$ cat src/rtl/pred_pkg.sv
// Shared types and sizing for the gshare branch predictor.
// Holds the 2-bit counter encodings, the PHT reset value and the default widths.
package pred_pkg;

    localparam int unsigned PC_W  = 5;
    localparam int unsigned GHR_W = 4;
    localparam int unsigned PHT_N = 2 ** GHR_W;
    localparam int unsigned CNT_W = 16;
    localparam int unsigned BTB_N = 2 ** PC_W;

    typedef enum logic [1:0] {
        SNT = 2'b00,
        WNT = 2'b01,
        WT  = 2'b10,
        ST  = 2'b11
    } cnt2_t;

    localparam cnt2_t PHT_RST = WNT;

    // Direct-mapped BTB entry; indexed by the full PC, so no tag is kept.
    typedef struct packed {
        logic            v;
        logic [PC_W-1:0] tgt;
    } btb_entry_t;

endpackage

$ cat src/rtl/gshare_predictor_if.sv
// Fetch lookup and Execute update bundle between the pipeline and the gshare predictor.
// The pipeline side is the master; the predictor is the slave.
interface gshare_predictor_if;
    import pred_pkg::*;

    logic [PC_W-1:0]  lk_pc;
    logic             hit;
    logic             prediction;
    logic [GHR_W-1:0] GHR_value;
    logic [PC_W-1:0]  pred_next_pc;

    logic             upd_valid;
    logic [GHR_W-1:0] upd_idx;
    logic [PC_W-1:0]  upd_pc;
    logic [PC_W-1:0]  upd_target;
    logic             upd_taken;
    logic             upd_pred;
    logic             upd_hit;

    logic             mispredict;
    logic [PC_W-1:0]  redirect_pc;
    logic [CNT_W-1:0] mispredict_cnt;

    modport master (
        output lk_pc, upd_valid, upd_idx, upd_pc, upd_target, upd_taken, upd_pred, upd_hit,
        input  hit, prediction, GHR_value, pred_next_pc, mispredict, redirect_pc, mispredict_cnt
    );

    modport slave (
        input  lk_pc, upd_valid, upd_idx, upd_pc, upd_target, upd_taken, upd_pred, upd_hit,
        output hit, prediction, GHR_value, pred_next_pc, mispredict, redirect_pc, mispredict_cnt
    );

endinterface

$ cat src/rtl/sat_counter2.sv
// 2-bit saturating counter next-state: steps toward ST when taken, toward SNT otherwise.
module sat_counter2
    import pred_pkg::*;
(
    input  cnt2_t cnt_i,
    input  logic  taken_i,
    output cnt2_t cnt_next_c
);

    always_comb begin
        cnt_next_c = cnt_i;
        unique case (cnt_i)
            SNT: cnt_next_c = taken_i ? WNT : SNT;
            WNT: cnt_next_c = taken_i ? WT  : SNT;
            WT:  cnt_next_c = taken_i ? ST  : WNT;
            ST:  cnt_next_c = taken_i ? ST  : WT;
            default: cnt_next_c = cnt_i;
        endcase
    end

endmodule

$ cat src/rtl/gshare_predictor.sv
// Gshare direction predictor with a direct-mapped BTB: combinational Fetch lookup,
// Execute-side training, mispredict detection and a saturating mispredict counter.
module gshare_predictor
    import pred_pkg::*;
(
    input  logic               clk,
    input  logic               reset,
    gshare_predictor_if.slave  bus
);

    cnt2_t            pht_q [PHT_N];
    cnt2_t            pht_d [PHT_N];
    btb_entry_t       btb_q [BTB_N];
    btb_entry_t       btb_d [BTB_N];
    logic [GHR_W-1:0] ghr_q, ghr_d;
    logic [CNT_W-1:0] mcnt_q, mcnt_d;

    logic [GHR_W-1:0] lk_idx;
    cnt2_t            lk_cnt;
    btb_entry_t       lk_ent;
    logic             lk_pred;
    btb_entry_t       upd_ent;
    logic             eff_pred;
    logic             misp;
    cnt2_t            upd_cnt_next;

    // Fetch lookup reads only registered state, so same-cycle training shows up next cycle.
    assign lk_idx  = bus.lk_pc[GHR_W-1:0] ^ ghr_q;
    assign lk_cnt  = pht_q[lk_idx];
    assign lk_ent  = btb_q[bus.lk_pc];
    assign lk_pred = (lk_cnt == WT) || (lk_cnt == ST);

    assign bus.hit            = lk_ent.v;
    assign bus.prediction     = lk_pred;
    assign bus.GHR_value      = ghr_q;
    assign bus.pred_next_pc   = (lk_ent.v && lk_pred) ? lk_ent.tgt : PC_W'(bus.lk_pc + 1'b1);
    assign bus.mispredict_cnt = mcnt_q;

    // Fetch only redirected when both the BTB hit and the PHT said taken.
    assign upd_ent  = btb_q[bus.upd_pc];
    assign eff_pred = bus.upd_pred & bus.upd_hit;
    assign misp     = bus.upd_valid &
                      ((bus.upd_taken != eff_pred) |
                       (bus.upd_taken & eff_pred & (upd_ent.tgt != bus.upd_target)));

    assign bus.mispredict  = misp;
    assign bus.redirect_pc = bus.upd_taken ? bus.upd_target : PC_W'(bus.upd_pc + 1'b1);

    sat_counter2 u_pht_cnt (
        .cnt_i      (pht_q[bus.upd_idx]),
        .taken_i    (bus.upd_taken),
        .cnt_next_c (upd_cnt_next)
    );

    // Training: PHT, non-speculative history, BTB on taken, statistics on mispredict.
    always_comb begin
        pht_d  = pht_q;
        btb_d  = btb_q;
        ghr_d  = ghr_q;
        mcnt_d = mcnt_q;
        if (bus.upd_valid) begin
            pht_d[bus.upd_idx] = upd_cnt_next;
            ghr_d              = {ghr_q[GHR_W-2:0], bus.upd_taken};
            if (bus.upd_taken) begin
                btb_d[bus.upd_pc].v   = 1'b1;
                btb_d[bus.upd_pc].tgt = bus.upd_target;
            end
            if (misp && (mcnt_q != {CNT_W{1'b1}})) begin
                mcnt_d = mcnt_q + CNT_W'(1);
            end
        end
    end

    always_ff @(posedge clk or negedge reset) begin
        if (!reset) begin
            for (int unsigned i = 0; i < PHT_N; i++) begin
                pht_q[i] <= PHT_RST;
            end
            for (int unsigned i = 0; i < BTB_N; i++) begin
                btb_q[i] <= '0;
            end
            ghr_q  <= '0;
            mcnt_q <= '0;
        end else begin
            pht_q  <= pht_d;
            btb_q  <= btb_d;
            ghr_q  <= ghr_d;
            mcnt_q <= mcnt_d;
        end
    end

endmodule

$ cat src/flat_wrapper.sv
// flat-port wrapper written by rule: the top's interface ports become plain ports
module gshare_predictor_flat import pred_pkg::*;
  (clk, reset, bus_lk_pc, bus_upd_valid, bus_upd_idx, bus_upd_pc, bus_upd_target, bus_upd_taken, bus_upd_pred, bus_upd_hit, bus_hit, bus_prediction, bus_GHR_value, bus_pred_next_pc, bus_mispredict, bus_redirect_pc, bus_mispredict_cnt);
  gshare_predictor_if bus_i ();
  input  logic clk;
  input  logic reset;
  input wire logic [$bits(bus_i.lk_pc)-1:0] bus_lk_pc;
  input wire logic [$bits(bus_i.upd_valid)-1:0] bus_upd_valid;
  input wire logic [$bits(bus_i.upd_idx)-1:0] bus_upd_idx;
  input wire logic [$bits(bus_i.upd_pc)-1:0] bus_upd_pc;
  input wire logic [$bits(bus_i.upd_target)-1:0] bus_upd_target;
  input wire logic [$bits(bus_i.upd_taken)-1:0] bus_upd_taken;
  input wire logic [$bits(bus_i.upd_pred)-1:0] bus_upd_pred;
  input wire logic [$bits(bus_i.upd_hit)-1:0] bus_upd_hit;
  output wire logic [$bits(bus_i.hit)-1:0] bus_hit;
  output wire logic [$bits(bus_i.prediction)-1:0] bus_prediction;
  output wire logic [$bits(bus_i.GHR_value)-1:0] bus_GHR_value;
  output wire logic [$bits(bus_i.pred_next_pc)-1:0] bus_pred_next_pc;
  output wire logic [$bits(bus_i.mispredict)-1:0] bus_mispredict;
  output wire logic [$bits(bus_i.redirect_pc)-1:0] bus_redirect_pc;
  output wire logic [$bits(bus_i.mispredict_cnt)-1:0] bus_mispredict_cnt;
  assign bus_i.lk_pc = bus_lk_pc;
  assign bus_i.upd_valid = bus_upd_valid;
  assign bus_i.upd_idx = bus_upd_idx;
  assign bus_i.upd_pc = bus_upd_pc;
  assign bus_i.upd_target = bus_upd_target;
  assign bus_i.upd_taken = bus_upd_taken;
  assign bus_i.upd_pred = bus_upd_pred;
  assign bus_i.upd_hit = bus_upd_hit;
  assign bus_hit = bus_i.hit;
  assign bus_prediction = bus_i.prediction;
  assign bus_GHR_value = bus_i.GHR_value;
  assign bus_pred_next_pc = bus_i.pred_next_pc;
  assign bus_mispredict = bus_i.mispredict;
  assign bus_redirect_pc = bus_i.redirect_pc;
  assign bus_mispredict_cnt = bus_i.mispredict_cnt;
  gshare_predictor u_core (.clk(clk), .reset(reset), .bus(bus_i));
endmodule
$ cat config.mk
export PLATFORM = asap7
export DESIGN_NAME = gshare_predictor_flat
export DESIGN_NICKNAME = d
export VERILOG_FILES = /design/src/rtl/pred_pkg.sv /design/src/rtl/gshare_predictor_if.sv /design/src/rtl/sat_counter2.sv /design/src/rtl/gshare_predictor.sv /design/src/flat_wrapper.sv
export SDC_FILE = /design/constraint.sdc
export NUM_CORES = 1
export LEC_CHECK = 0
export BUFFER_PORTS_ARGS = -buffer_cell BUFx2_ASAP7_75t_R
export CORE_ASPECT_RATIO = 1.2
export CORE_MARGIN = 1
export CORE_UTILIZATION = 54
export CORNER = TC
export DETAILED_ROUTE_END_ITERATION = 7
export PLACE_DENSITY = 0.73
export SLEW_MARGIN = 25
export SYNTH_ARGS = -nofsm -noshare
export SYNTH_HDL_FRONTEND = slang
export SYNTH_SLANG_ARGS = --single-unit
export TNS_END_PERCENT = 20
$ cat constraint.sdc
# times in ps, capacitances in fF
create_clock -name clk -period 460 [get_ports clk]
set_input_delay 46 -clock clk [delete_from_list [all_inputs] [get_ports clk]]
set_output_delay 46 -clock clk [all_outputs]
set_load 0.5 [all_outputs]
==> results of run 1 <==
worst max path at each step:
stage | endpoint | cells past startpoint
2_1_floorplan | u_core.bus.mispredict_cnt[10] | 10
3_3_place_gp | bus_mispredict | 11
3_5_place_dp | bus_mispredict | 11
4_1_cts | bus_mispredict | 9
5_1_grt | bus_pred_next_pc[0] | 9
6_report | bus_mispredict | 9
cell families (layout without fill, tap and decap cells):
logic type	Yosys count	in the layout	share of synthesized area, %
AO/OA/AOI/OAI	567	568	25.7
XOR/XNOR	15	16	1.05
adder cells (fa/ha/maj)	2	2	0.114
buffers and inverters	306	369	8.20
flip-flops	244	244	40.3
other	1	244	0.0191
AND/OR/NAND/NOR	630	630	24.6
critical path, delay by kind of cell, from the launching register on:
kind            cells  cell delay [ps]
compound gates      4              131
buf+inv             1               19
flops               1               71
simple gates        4              145
state kept, by name (all words and copies together), names as in the netlist:
name / count
u_core.btb_q: 192
u_core.bus.GHR_value: 4
u_core.bus.mispredict_cnt: 16
u_core.pht_q: 32
power groups by stage:
stage	Combinational (W)	Sequential, W	Clock, W
finish	0.000657	0.000823	0.000486
global route	0.000685	0.000828	0.000503
CTS	0.000650	0.000821	0.000486
detailed placement	0.000633	0.000834	0
global placement	0.000625	0.000835	0
floorplan	0.000521	0.000811	0
timing repair:
item                                   CTS  global route
setup endpoints to repair                6             6
gates cloned                             2             0
setup buffers                           13             2
endpoints found under the hold margin   65             0
resized for setup                        1             2
pin swaps                               14             8
hold buffers                             4             0
synthesized netlist by cell type, types with 2 or more instances:
master | number | area, µm²
AND3x1 | 94 | 8.22
AO221x1 | 4 | 0.583
AOI211x1 | 3 | 0.525
DFFASRHQNx1 | 244 | 92.5
NOR2x1 | 141 | 12.3
OAI22x1 | 6 | 0.875
OA31x2 | 3 | 0.656
BUFx2 | 111 | 8.09
BUFx12f | 2 | 0.525
OA33x2 | 2 | 0.292
OR2x2 | 9 | 0.787
BUFx4f | 5 | 0.583
OA21x2 | 84 | 8.57
AOI22x1 | 13 | 1.90
XOR2x2 | 2 | 0.321
OA211x2 | 139 | 16.2
AND2x2 | 47 | 4.11
AND5x1 | 3 | 0.350
AOI21x1 | 2 | 0.233
XNOR2x2 | 13 | 2.08
INVx1 | 168 | 7.35
BUFx6f | 9 | 1.31
NAND2x1 | 231 | 20.2
NOR3x1 | 3 | 0.481
INVx3 | 2 | 0.146
OR4x1 | 16 | 1.63
AOI221x1 | 4 | 0.816
OR3x1 | 61 | 5.34
AO21x1 | 261 | 22.8
OAI21x1 | 26 | 3.03
MAJx2 | 2 | 0.262
AND4x1 | 14 | 1.43
BUFx3 | 9 | 0.787
AO32x1 | 18 | 2.10
OR5x1 | 8 | 0.933
cell type report:
class,instances,area [µm²]
tie cells,244,10.7
fillers,2284,164
clock inverters,3,0.248
multi-input cells,1216,118
inverters,170,7.49
repair buffers,174,16.1
well taps,166,4.84
flip-flops and latches,244,92.5
clock buffers,22,5.72
stage by stage:
| step | instance area (µm²) | total power [W] | TNS (ps) | hold WS [ps] | cells |
|---|---|---|---|---|---|
| finish | 256 | 0.00197 | -178 | 6.75 | 2239 |
| global route | 256 | 0.00202 | -251 | 7.79 | 2239 |
| CTS | 256 | 0.00196 | -192 | 7.16 | 2237 |
| detailed placement | 248 | 0.00147 | -0.368 | 56.5 | 2193 |
| global placement | 248 | 0.00146 | 0 | 56.4 | 2193 |
| floorplan | 240 | 0.00133 | 0 | 19.3 | 2008 |
layer usage:
layer / share of wire (%) / track usage (%) / vias up
M7: 0 / 0 / -
M6: 0 / 0 / 0
M5: 3.0 / 3.03 / 0
M4: 13 / 2.06 / 119
M3: 53 / 30.2 / 1526
M2: 31 / 31.3 / 10000
M1: - / - / 6401
==> results.ini, run 1 <==
[worst_hold_path]
hold_path.class = input port to register
hp-start = bus_upd_target[2]
whs_endpoint = u_core.btb_q[116]
hold_depth = 3

[sta]
worst_slack_ps = -41.0
drv_slew = 0
skew_ps = 7.65
tightest_slew_ps = 154
rsz0062_at_grt = true
finalSetupViolCount = 6
hold_violations = 0
period_share_pct = 109
fmax_mhz = 2000
layout_min_cycle_time_ps = 501
max_slew_margin_pct = 51.9

[critical_path]
worst_r2r_startpoint = u_core.bus.mispredict_cnt[3]
crit_top_cell = OR4x1
worstSetupPathType = register to output port
rrSetupSlack_ps = 29
path_cells = NOR2x1 -> AO21x1 -> AO32x1 -> OR4x1 -> OA31x2 -> OR4x1 -> OR3x1 -> OA211x2 -> BUFx3
cp-end-kind = output port
worst_ep_required_time_ps = 414
crit_arrival_ps = 455
slowest_stage = DFFASRHQNx1
worstPathMaxFanout = 3
slowest_delay_ps = 71
start_kind = register
r2r_cells = 8
timing.rr.end = u_core.bus.mispredict_cnt[0]
startpoint = u_core.btb_q[116]

[cells_and_area]
layout_common_cells = AO21x1, DFFASRHQNx1, TIEHIx1
antennaDiodeCount = 0
areaGrowthSynthToFinish_pct = 11.6
fin_util_pct = 60.9
layout_commonest_cell = AO21x1
drive_above_1_share_pct = 24.5
fin_nets = 2090

[pwr]
swShare_pct = 33.9
cellLeakagePower_nw = 180
p_comb_share_pct = 33.4
ir_drop_mv = 3.96
p_clk_share_pct = 24.7
powerDensity_nw_per_um2 = 7680
seqPwrFrac_pct = 41.9
p_int_w = 0.00130
p_sw_w = 0.000667

[yosys]
synthDistinctLibCells = 41
seq_area_frac_synth_pct = 40.3
async_flop_share_pct = 100
synth_warnings = 1
synth_cells = 1765
synthFlopType = DFFASRHQNx1
syn_avg_cell_area_um2 = 0.130
syn-cell-area_um2 = 229
ys_ff_latch = 244

[clocking]
cts_buffers = 15
clk_pin_slew_ps = 23
clk_latency_ps = 87
htree_levels = 1
cts_tree = built
cts_root_buf = BUFx8
clkSinkCount = 244
clock_path_buffers = 3

[grt]
grt_usage_pct = 13.7
grt-ovfl-total = 0
grt_max_degree = 81
grt_pass1_vias = 15500
grt_pass1_wl_um = 8870

[route]
ant_nets = 0
drtPass1Iterations = 5
drt_drc_violations_left = 0
wl_per_cell_um = 2.67
dr.first_iter.drc_count = 606
num_vias = 18100
vias_per_cell = 8.06
wl_m4_um = 768
m2_length_um = 1870
routed_wl_um = 5970
wl_m3_um = 3150

[placement]
place_ws_ps = -0.368
portBuffers = 57
dp_hpwl_um = 4300
gp_congestion = 0.654

[floorplan]
dieWidth_um = 20.8
die_h_um = 24.6
initial_core_util_pct = 54.6
core_um2 = 420
die_area_um2 = 511
rows = 83
ios = 58

[flow_run]
cap_viol_max_count = 0

[status]
violations = negative setup slack
outcome = finished, violations left

Note: power is estimated with default switching activity, not from simulation.
==> run 2: changes to the inputs <==
--- a/config.mk
+++ b/config.mk
@@ -8,10 +8,11 @@
 export BUFFER_PORTS_ARGS = -buffer_cell BUFx2_ASAP7_75t_R
 export CORE_ASPECT_RATIO = 1.2
 export CORE_MARGIN = 1
-export CORE_UTILIZATION = 54
+export CORE_UTILIZATION = 60
 export CORNER = TC
+export CTS_CLUSTER_SIZE = 20
 export DETAILED_ROUTE_END_ITERATION = 7
-export PLACE_DENSITY = 0.73
+export PLACE_DENSITY = 0.8
 export SLEW_MARGIN = 25
 export SYNTH_ARGS = -nofsm -noshare
 export SYNTH_HDL_FRONTEND = slang
==> results.ini, run 2 (synthesis gave the netlist of run 1 again) <==
[route]
vias_per_cell = 8.20  ; was 8.06
drt_drc_violations_left = 0  ; unchanged
ant_nets = 0  ; unchanged
routed_wl_um = 5930  ; was 5970 µm
drtPass1Iterations = 5  ; unchanged
wl_m3_um = 3120  ; was 3150 µm
m2_length_um = 1770  ; was 1870 µm
wl_per_cell_um = 2.66  ; was 2.67 µm
dr.first_iter.drc_count = 635  ; was 606
num_vias = 18300  ; was 18100
wl_m4_um = 817  ; was 768 µm

[clocking]
clock_path_buffers = 3  ; unchanged
clk_latency_ps = 88  ; was 87 ps
cts_buffers = 16  ; was 15
clk_pin_slew_ps = 16  ; was 23 ps
clkSinkCount = 244  ; unchanged
cts_root_buf = BUFx8  ; unchanged
htree_levels = 1  ; unchanged
cts_tree = built  ; unchanged

[floorplan]
initial_core_util_pct = 60.5  ; was 54.6%
die_area_um2 = 465  ; was 511 µm²
ios = 58  ; unchanged
die_h_um = 23.4  ; was 24.6 µm
rows = 79  ; was 83
dieWidth_um = 19.8  ; was 20.8 µm
core_um2 = 379  ; was 420 µm²

[critical_path]
worstSetupPathType = register to output port  ; unchanged
slowest_delay_ps = 69  ; was 71 ps
slowest_stage = DFFASRHQNx1  ; unchanged
path_cells = NOR2x1 -> AO21x1 -> AO32x1 -> OR4x1 -> OA31x2 -> OR4x1 -> OR3x1 -> OA211x2 -> BUFx2  ; was NOR2x1 -> AO21x1 -> AO32x1 -> OR4x1 -> OA31x2 -> OR4x1 -> OR3x1 -> OA211x2 -> BUFx3
start_kind = register  ; unchanged
cp-end-kind = output port  ; unchanged
crit_arrival_ps = 444  ; was 455 ps
worstPathMaxFanout = 2  ; was 3
crit_top_cell = OR4x1  ; unchanged
worst_ep_required_time_ps = 414  ; about the same

[cells_and_area]
regMostFlops = u_core.btb_q  ; unchanged
num-fill-cells = 1934  ; was 2284
largest_reg_flops = 192  ; unchanged
ff_latch_area_um2 = 92.5  ; unchanged
fin_cells = 2230  ; was 2239
fin_util_pct = 67.5  ; was 60.9%
layout_common_cells = AO21x1, DFFASRHQNx1, TIEHIx1  ; unchanged
fin_nets = 2095  ; was 2090
drive_above_1_share_pct = 24.5  ; about the same
layout_commonest_cell = AO21x1  ; unchanged
antennaDiodeCount = 0  ; unchanged
multi_input_area_um2 = 118  ; about the same
areaGrowthSynthToFinish_pct = 11.6  ; about the same
design_area_um2 = 256  ; about the same

[grt]
grt_max_degree = 94  ; was 81
grt_pass1_vias = 15700  ; was 15500
m2_usage_pct = 33.2  ; was 31.3%
grt_pass1_wl_um = 8840  ; was 8870 µm
grtUsagem3_pct = 32.8  ; was 30.2%
grt_use_m4_pct = 2.89  ; was 2.06%
grt-ovfl-total = 0  ; unchanged
busiest_layer = M2  ; unchanged
grt_usage_pct = 14.9  ; was 13.7%

[pwr]
cellLeakagePower_nw = 181  ; was 180 nW
ir_drop_mv = 3.38  ; was 3.96 mV
powerDensity_nw_per_um2 = 7630  ; was 7680 nW/µm²

[sta]
period_share_pct = 107  ; was 109%
worst_slack_ps = -30.2  ; was -41.0 ps
skew_ps = 8.15  ; was 7.65 ps
max_slew_margin_pct = 25.7  ; was 51.9%
fin_setup_tns_ps = -160  ; was -178 ps
finalSetupViolCount = 6  ; unchanged
hold_violations = 0  ; unchanged
drv_slew = 0  ; unchanged
layout_min_cycle_time_ps = 490  ; was 501 ps
rsz0062_at_grt = true  ; unchanged
tightest_slew_ps = 238  ; was 154 ps
fmax_mhz = 2040  ; was 2000 MHz

[placement]
dp.cells = 2182  ; was 2193
place_area_um2 = 247  ; was 248 µm²
dp_hpwl_um = 4190  ; was 4300 µm
gp_congestion = 0.652  ; was 0.654
portBuffers = 57  ; unchanged

[flow_run]
cap_viol_max_count = 0  ; unchanged

[status]
violations = negative setup slack  ; unchanged
outcome = finished, violations left  ; unchanged

[worst_hold_path]
hold_path.class = input port to register  ; unchanged

[run 2: changes by cell type in the layout (fill, tap and decap cells not counted), moves of 2 or more]
| cell | previous run | this run |
|---|---|---|
| BUFx10 | 8 | 0 |
| BUFx16f | 12 | 14 |
| BUFx24 | 0 | 3 |
| BUFx3 | 91 | 102 |
| BUFx6f | 21 | 18 |
| BUFx8 | 6 | 4 |
| INVx4 | 2 | 0 |
[run 2: path summary, 6_finish.rpt]
| kind | start | endpoint | slack [ps] | cells past startpoint |
|---|---|---|---|---|
| worst max-delay path | u_core.btb_q[152] | bus_mispredict | -30 | 9 |
| worst min register to register | u_core.btb_q[23] | u_core.btb_q[23] | 57 | 1 |
| worst min-delay path | bus_upd_taken | u_core.bus.GHR_value[0] | 4 | 3 |
| worst max register to register | u_core.bus.mispredict_cnt[1] | u_core.bus.mispredict_cnt[0] | 23 | 8 |
| min in group asynchronous | reset | u_core.btb_q[19] | 8 | 4 |
| max in group asynchronous | reset | u_core.btb_q[70] | 279 | 6 |
[run 2: worst max-delay path, delay by kind of cell (launching register included)]
kind	cells	cell delay (ps)
buffers and inverters	1	20
AND/OR/NAND/NOR	4	140
flip-flops	1	69
AO/OA/AOI/OAI	4	128
[run 2: metrics by stage]
step	hold slack [ps]	worst slack, ps	total power, W
CTS	4.88	-28.3	0.00194
global route	5.18	-39.4	0.00200
global placement	56.2	-6.61	0.00145
detailed placement	54.8	-8.42	0.00146
finish	3.68	-30.2	0.00195
floorplan	19.3	63.9	0.00133
[run 2: routing by layer]
metal | vias to the layer above | part of all wire, %
M1 | 6405 | -
M2 | 9970 | 30
M3 | 1729 | 53
M4 | 178 | 14
M5 | 0 | 3.7
M6 | 0 | 0
M7 | - | 0
[run 2: layout make-up]
class,instances,share of cell area (%)
clock inverters,1,0.137
multi-input cells,1215,46.1
well taps,158,1.80
repair buffers,179,6.64
tie cells,244,4.17
clock buffers,19,2.06
inverters,170,2.93
flip-flops and latches,244,36.1
[run 2: power breakdown]
group | leakage, nW | total, W | switching [W] | internal (W)
Clock | 8.45 | 0.000467 | 0.000224 | 0.000243
Sequential | 43.9 | 0.000823 | 0.000120 | 0.000703
Combinational | 128 | 0.000662 | 0.000324 | 0.000338
Total | 181 | 0.00195 | 0.000668 | 0.00128
[run 2: repair_timing]
item	in CTS	in global routing
cloned	1	0
setup buffers	20	2
gates resized for setup	5	0
hold endpoints to repair	77	22
pin swaps	15	9
setup endpoints to repair	6	6
hold buffers	3	1
==> run 3: changes to the inputs <==
--- a/config.mk
+++ b/config.mk
@@ -5,14 +5,17 @@
 export SDC_FILE = /design/constraint.sdc
 export NUM_CORES = 1
 export LEC_CHECK = 0
+export ABC_CLOCK_PERIOD_IN_PS = 460
 export BUFFER_PORTS_ARGS = -buffer_cell BUFx2_ASAP7_75t_R
+export CELL_PAD_IN_SITES_DETAIL_PLACEMENT = 1
+export CELL_PAD_IN_SITES_GLOBAL_PLACEMENT = 2
 export CORE_ASPECT_RATIO = 1.2
 export CORE_MARGIN = 1
-export CORE_UTILIZATION = 60
+export CORE_UTILIZATION = 42
 export CORNER = TC
 export CTS_CLUSTER_SIZE = 20
 export DETAILED_ROUTE_END_ITERATION = 7
-export PLACE_DENSITY = 0.8
+export PLACE_DENSITY = 0.82
 export SLEW_MARGIN = 25
 export SYNTH_ARGS = -nofsm -noshare
 export SYNTH_HDL_FRONTEND = slang
==> results.ini, run 3 (synthesis gave the netlist of run 1 again) <==
[sta]
max_slew_margin_pct = 30.1  ; was 25.7%
rsz0062_at_grt = true  ; unchanged
fmax_mhz = 2000  ; was 2040 MHz
drv_slew = 0  ; unchanged
finalSetupViolCount = 6  ; unchanged
tightest_slew_ps = 224  ; was 238 ps
hold_violations = 0  ; unchanged
layout_min_cycle_time_ps = 499  ; was 490 ps
worst_slack_ps = -39.4  ; was -30.2 ps
period_share_pct = 109  ; was 107%
fin_setup_tns_ps = -135  ; was -160 ps
skew_ps = 9.42  ; was 8.15 ps

[pwr]
finalPower_w = 0.00197  ; was 0.00195 W
ir_drop_mv = 4.49  ; was 3.38 mV
powerDensity_nw_per_um2 = 7710  ; was 7630 nW/µm²
cellLeakagePower_nw = 178  ; was 181 nW

[status]
violations = negative setup slack  ; unchanged
outcome = finished, violations left  ; unchanged

[floorplan]
dieWidth_um = 23.3  ; was 19.8 µm
die_h_um = 27.6  ; was 23.4 µm
die_area_um2 = 644  ; was 465 µm²
initial_core_util_pct = 42.5  ; was 60.5%
rows = 94  ; was 79
ios = 58  ; unchanged
core_um2 = 540  ; was 379 µm²

[route]
routed_wl_um = 6680  ; was 5930 µm
drt_drc_violations_left = 0  ; unchanged
wl_m4_um = 487  ; was 817 µm
num_vias = 17800  ; was 18300
wl_m3_um = 3660  ; was 3120 µm
m2_length_um = 2390  ; was 1770 µm
dr.first_iter.drc_count = 474  ; was 635
vias_per_cell = 7.93  ; was 8.20
drtPass1Iterations = 4  ; was 5
ant_nets = 0  ; unchanged
wl_per_cell_um = 2.97  ; was 2.66 µm

[clocking]
clk_pin_slew_ps = 17  ; was 16 ps
cts_buffers = 16  ; unchanged
cts_tree = built  ; unchanged
htree_levels = 1  ; unchanged
clk_latency_ps = 88  ; about the same
clkSinkCount = 244  ; unchanged
clock_path_buffers = 3  ; unchanged
cts_root_buf = BUFx8  ; unchanged

[critical_path]
worst_ep_required_time_ps = 414  ; about the same
crit_arrival_ps = 453  ; was 444 ps
r2r_cells = 9  ; was 8
cp-end-kind = output port  ; unchanged
worst_r2r_startpoint = u_core.bus.mispredict_cnt[1]  ; unchanged
start_kind = register  ; unchanged
rrSetupSlack_ps = 53  ; was 23 ps
slowest_delay_ps = 71  ; was 69 ps
timing.rr.end = u_core.bus.mispredict_cnt[11]  ; was u_core.bus.mispredict_cnt[0]
path_cells = NOR2x1 -> AO21x1 -> AO32x1 -> OR5x1 -> OA31x2 -> OR4x1 -> OR3x1 -> OA211x2 -> BUFx3  ; was NOR2x1 -> AO21x1 -> AO32x1 -> OR4x1 -> OA31x2 -> OR4x1 -> OR3x1 -> OA211x2 -> BUFx2
crit_end = bus_mispredict  ; unchanged
worstSetupPathType = register to output port  ; unchanged
startpoint = u_core.btb_q[30]  ; was u_core.btb_q[152]
slowest_stage = DFFASRHQNx1  ; unchanged
worstPathMaxFanout = 2  ; unchanged

[worst_hold_path]
hold_path.class = input port to asynchronous set/reset pin  ; was input port to register

[cells_and_area]
layout_common_cells = AO21x1, DFFASRHQNx1, TIEHIx1  ; unchanged
regMostFlops = u_core.btb_q  ; unchanged
layout_commonest_cell = AO21x1  ; unchanged
largest_reg_flops = 192  ; unchanged
drive_above_1_share_pct = 24.0  ; was 24.5%
fin_nets = 2077  ; was 2095
areaGrowthSynthToFinish_pct = 11.2  ; was 11.6%
fin_util_pct = 47.2  ; was 67.5%
antennaDiodeCount = 0  ; unchanged

[flow_run]
cap_viol_max_count = 0  ; unchanged

[grt]
grt_usage_pct = 12.3  ; was 14.9%
grt_max_degree = 67  ; was 94
grt_pass1_vias = 16100  ; was 15700
grt_pass1_wl_um = 9840  ; was 8840 µm
grt-ovfl-total = 0  ; unchanged

[placement]
gp_congestion = 0.617  ; was 0.652
dp_hpwl_um = 4840  ; was 4190 µm
portBuffers = 57  ; unchanged

## run 3: changes by cell type in the layout (fill, tap and decap cells not counted), sizes merged
cell     previous run  this run
BUF               198       184
CKINVDC             1         0
INV               170       171
## run 3: critical path: cells and delay by family, from the launching register on
kind                   cells  cell delay, ps
AOI/OAI and AO/OA          4             130
and+or+nand+nor            4             145
buffers and inverters      1              18
DFF                        1              71
## run 3: where the power goes
part	switching, W	internal, W
sequential	0.000121	0.000702
clock	0.000225	0.000263
combinational	0.000321	0.000332
## run 3: layout make-up
| cell class | instances | area (µm²) |
|---|---|---|
| fill | 3669 | 285 |
| multi-input combinational | 1215 | 118 |
| sequential | 244 | 92.5 |
| timing repair buffer | 161 | 14.8 |
| tie | 244 | 10.7 |
| inverter | 170 | 7.51 |
| clock buffer | 23 | 5.82 |
| tap | 188 | 5.48 |
| clock inverter | 1 | 0.0875 |
## run 3: through the flow
stage          setup WS [ps]  instance area (µm²)  hold slack, ps  cells
2_1_floorplan           63.9                  240            19.3   2008
3_5_place_dp           -5.74                  247            56.4   2201
5_1_grt                -47.2                  255           0.578   2246
6_report               -39.4                  255            2.68   2246
4_1_cts                -33.3                  255           0.927   2242
3_3_place_gp          -0.422                  247            56.0   2201
## run 3: how the worst min path moves through the flow
stage,from,to,slack (ps),cells after the start
2_1_floorplan,reset,u_core.pht_q[0],19,0
4_1_cts,bus_upd_target[3],u_core.btb_q[123],0.9,2
3_3_place_gp,u_core.btb_q[119],u_core.btb_q[119],56,1
3_5_place_dp,u_core.btb_q[17],u_core.btb_q[17],56,1
6_report,reset,u_core.pht_q[18],3,3
5_1_grt,bus_upd_target[3],u_core.btb_q[123],0.6,2
## run 3: repair_timing
| item | 4_1_cts | 5_1_grt |
|---|---|---|
| hold endpoints to repair | 86 | 0 |
| resized for setup | 1 | 0 |
| hold buffers | 3 | 0 |
| setup buffers | 13 | 4 |
| pin swaps | 10 | 2 |
| endpoints found under the setup margin | 6 | 6 |
| gates cloned | 1 | 0 |
## run 3: routing by layer
layer / share of wire (%) / global-route usage [%] / up-vias
M7: 0 / 0 / -
M5: 2.1 / 1.92 / 0
M4: 7.3 / 1.40 / 91
M1: - / - / 6373
M6: 0 / 0 / 0
M2: 36 / 27.7 / 10400
M3: 55 / 28.4 / 922
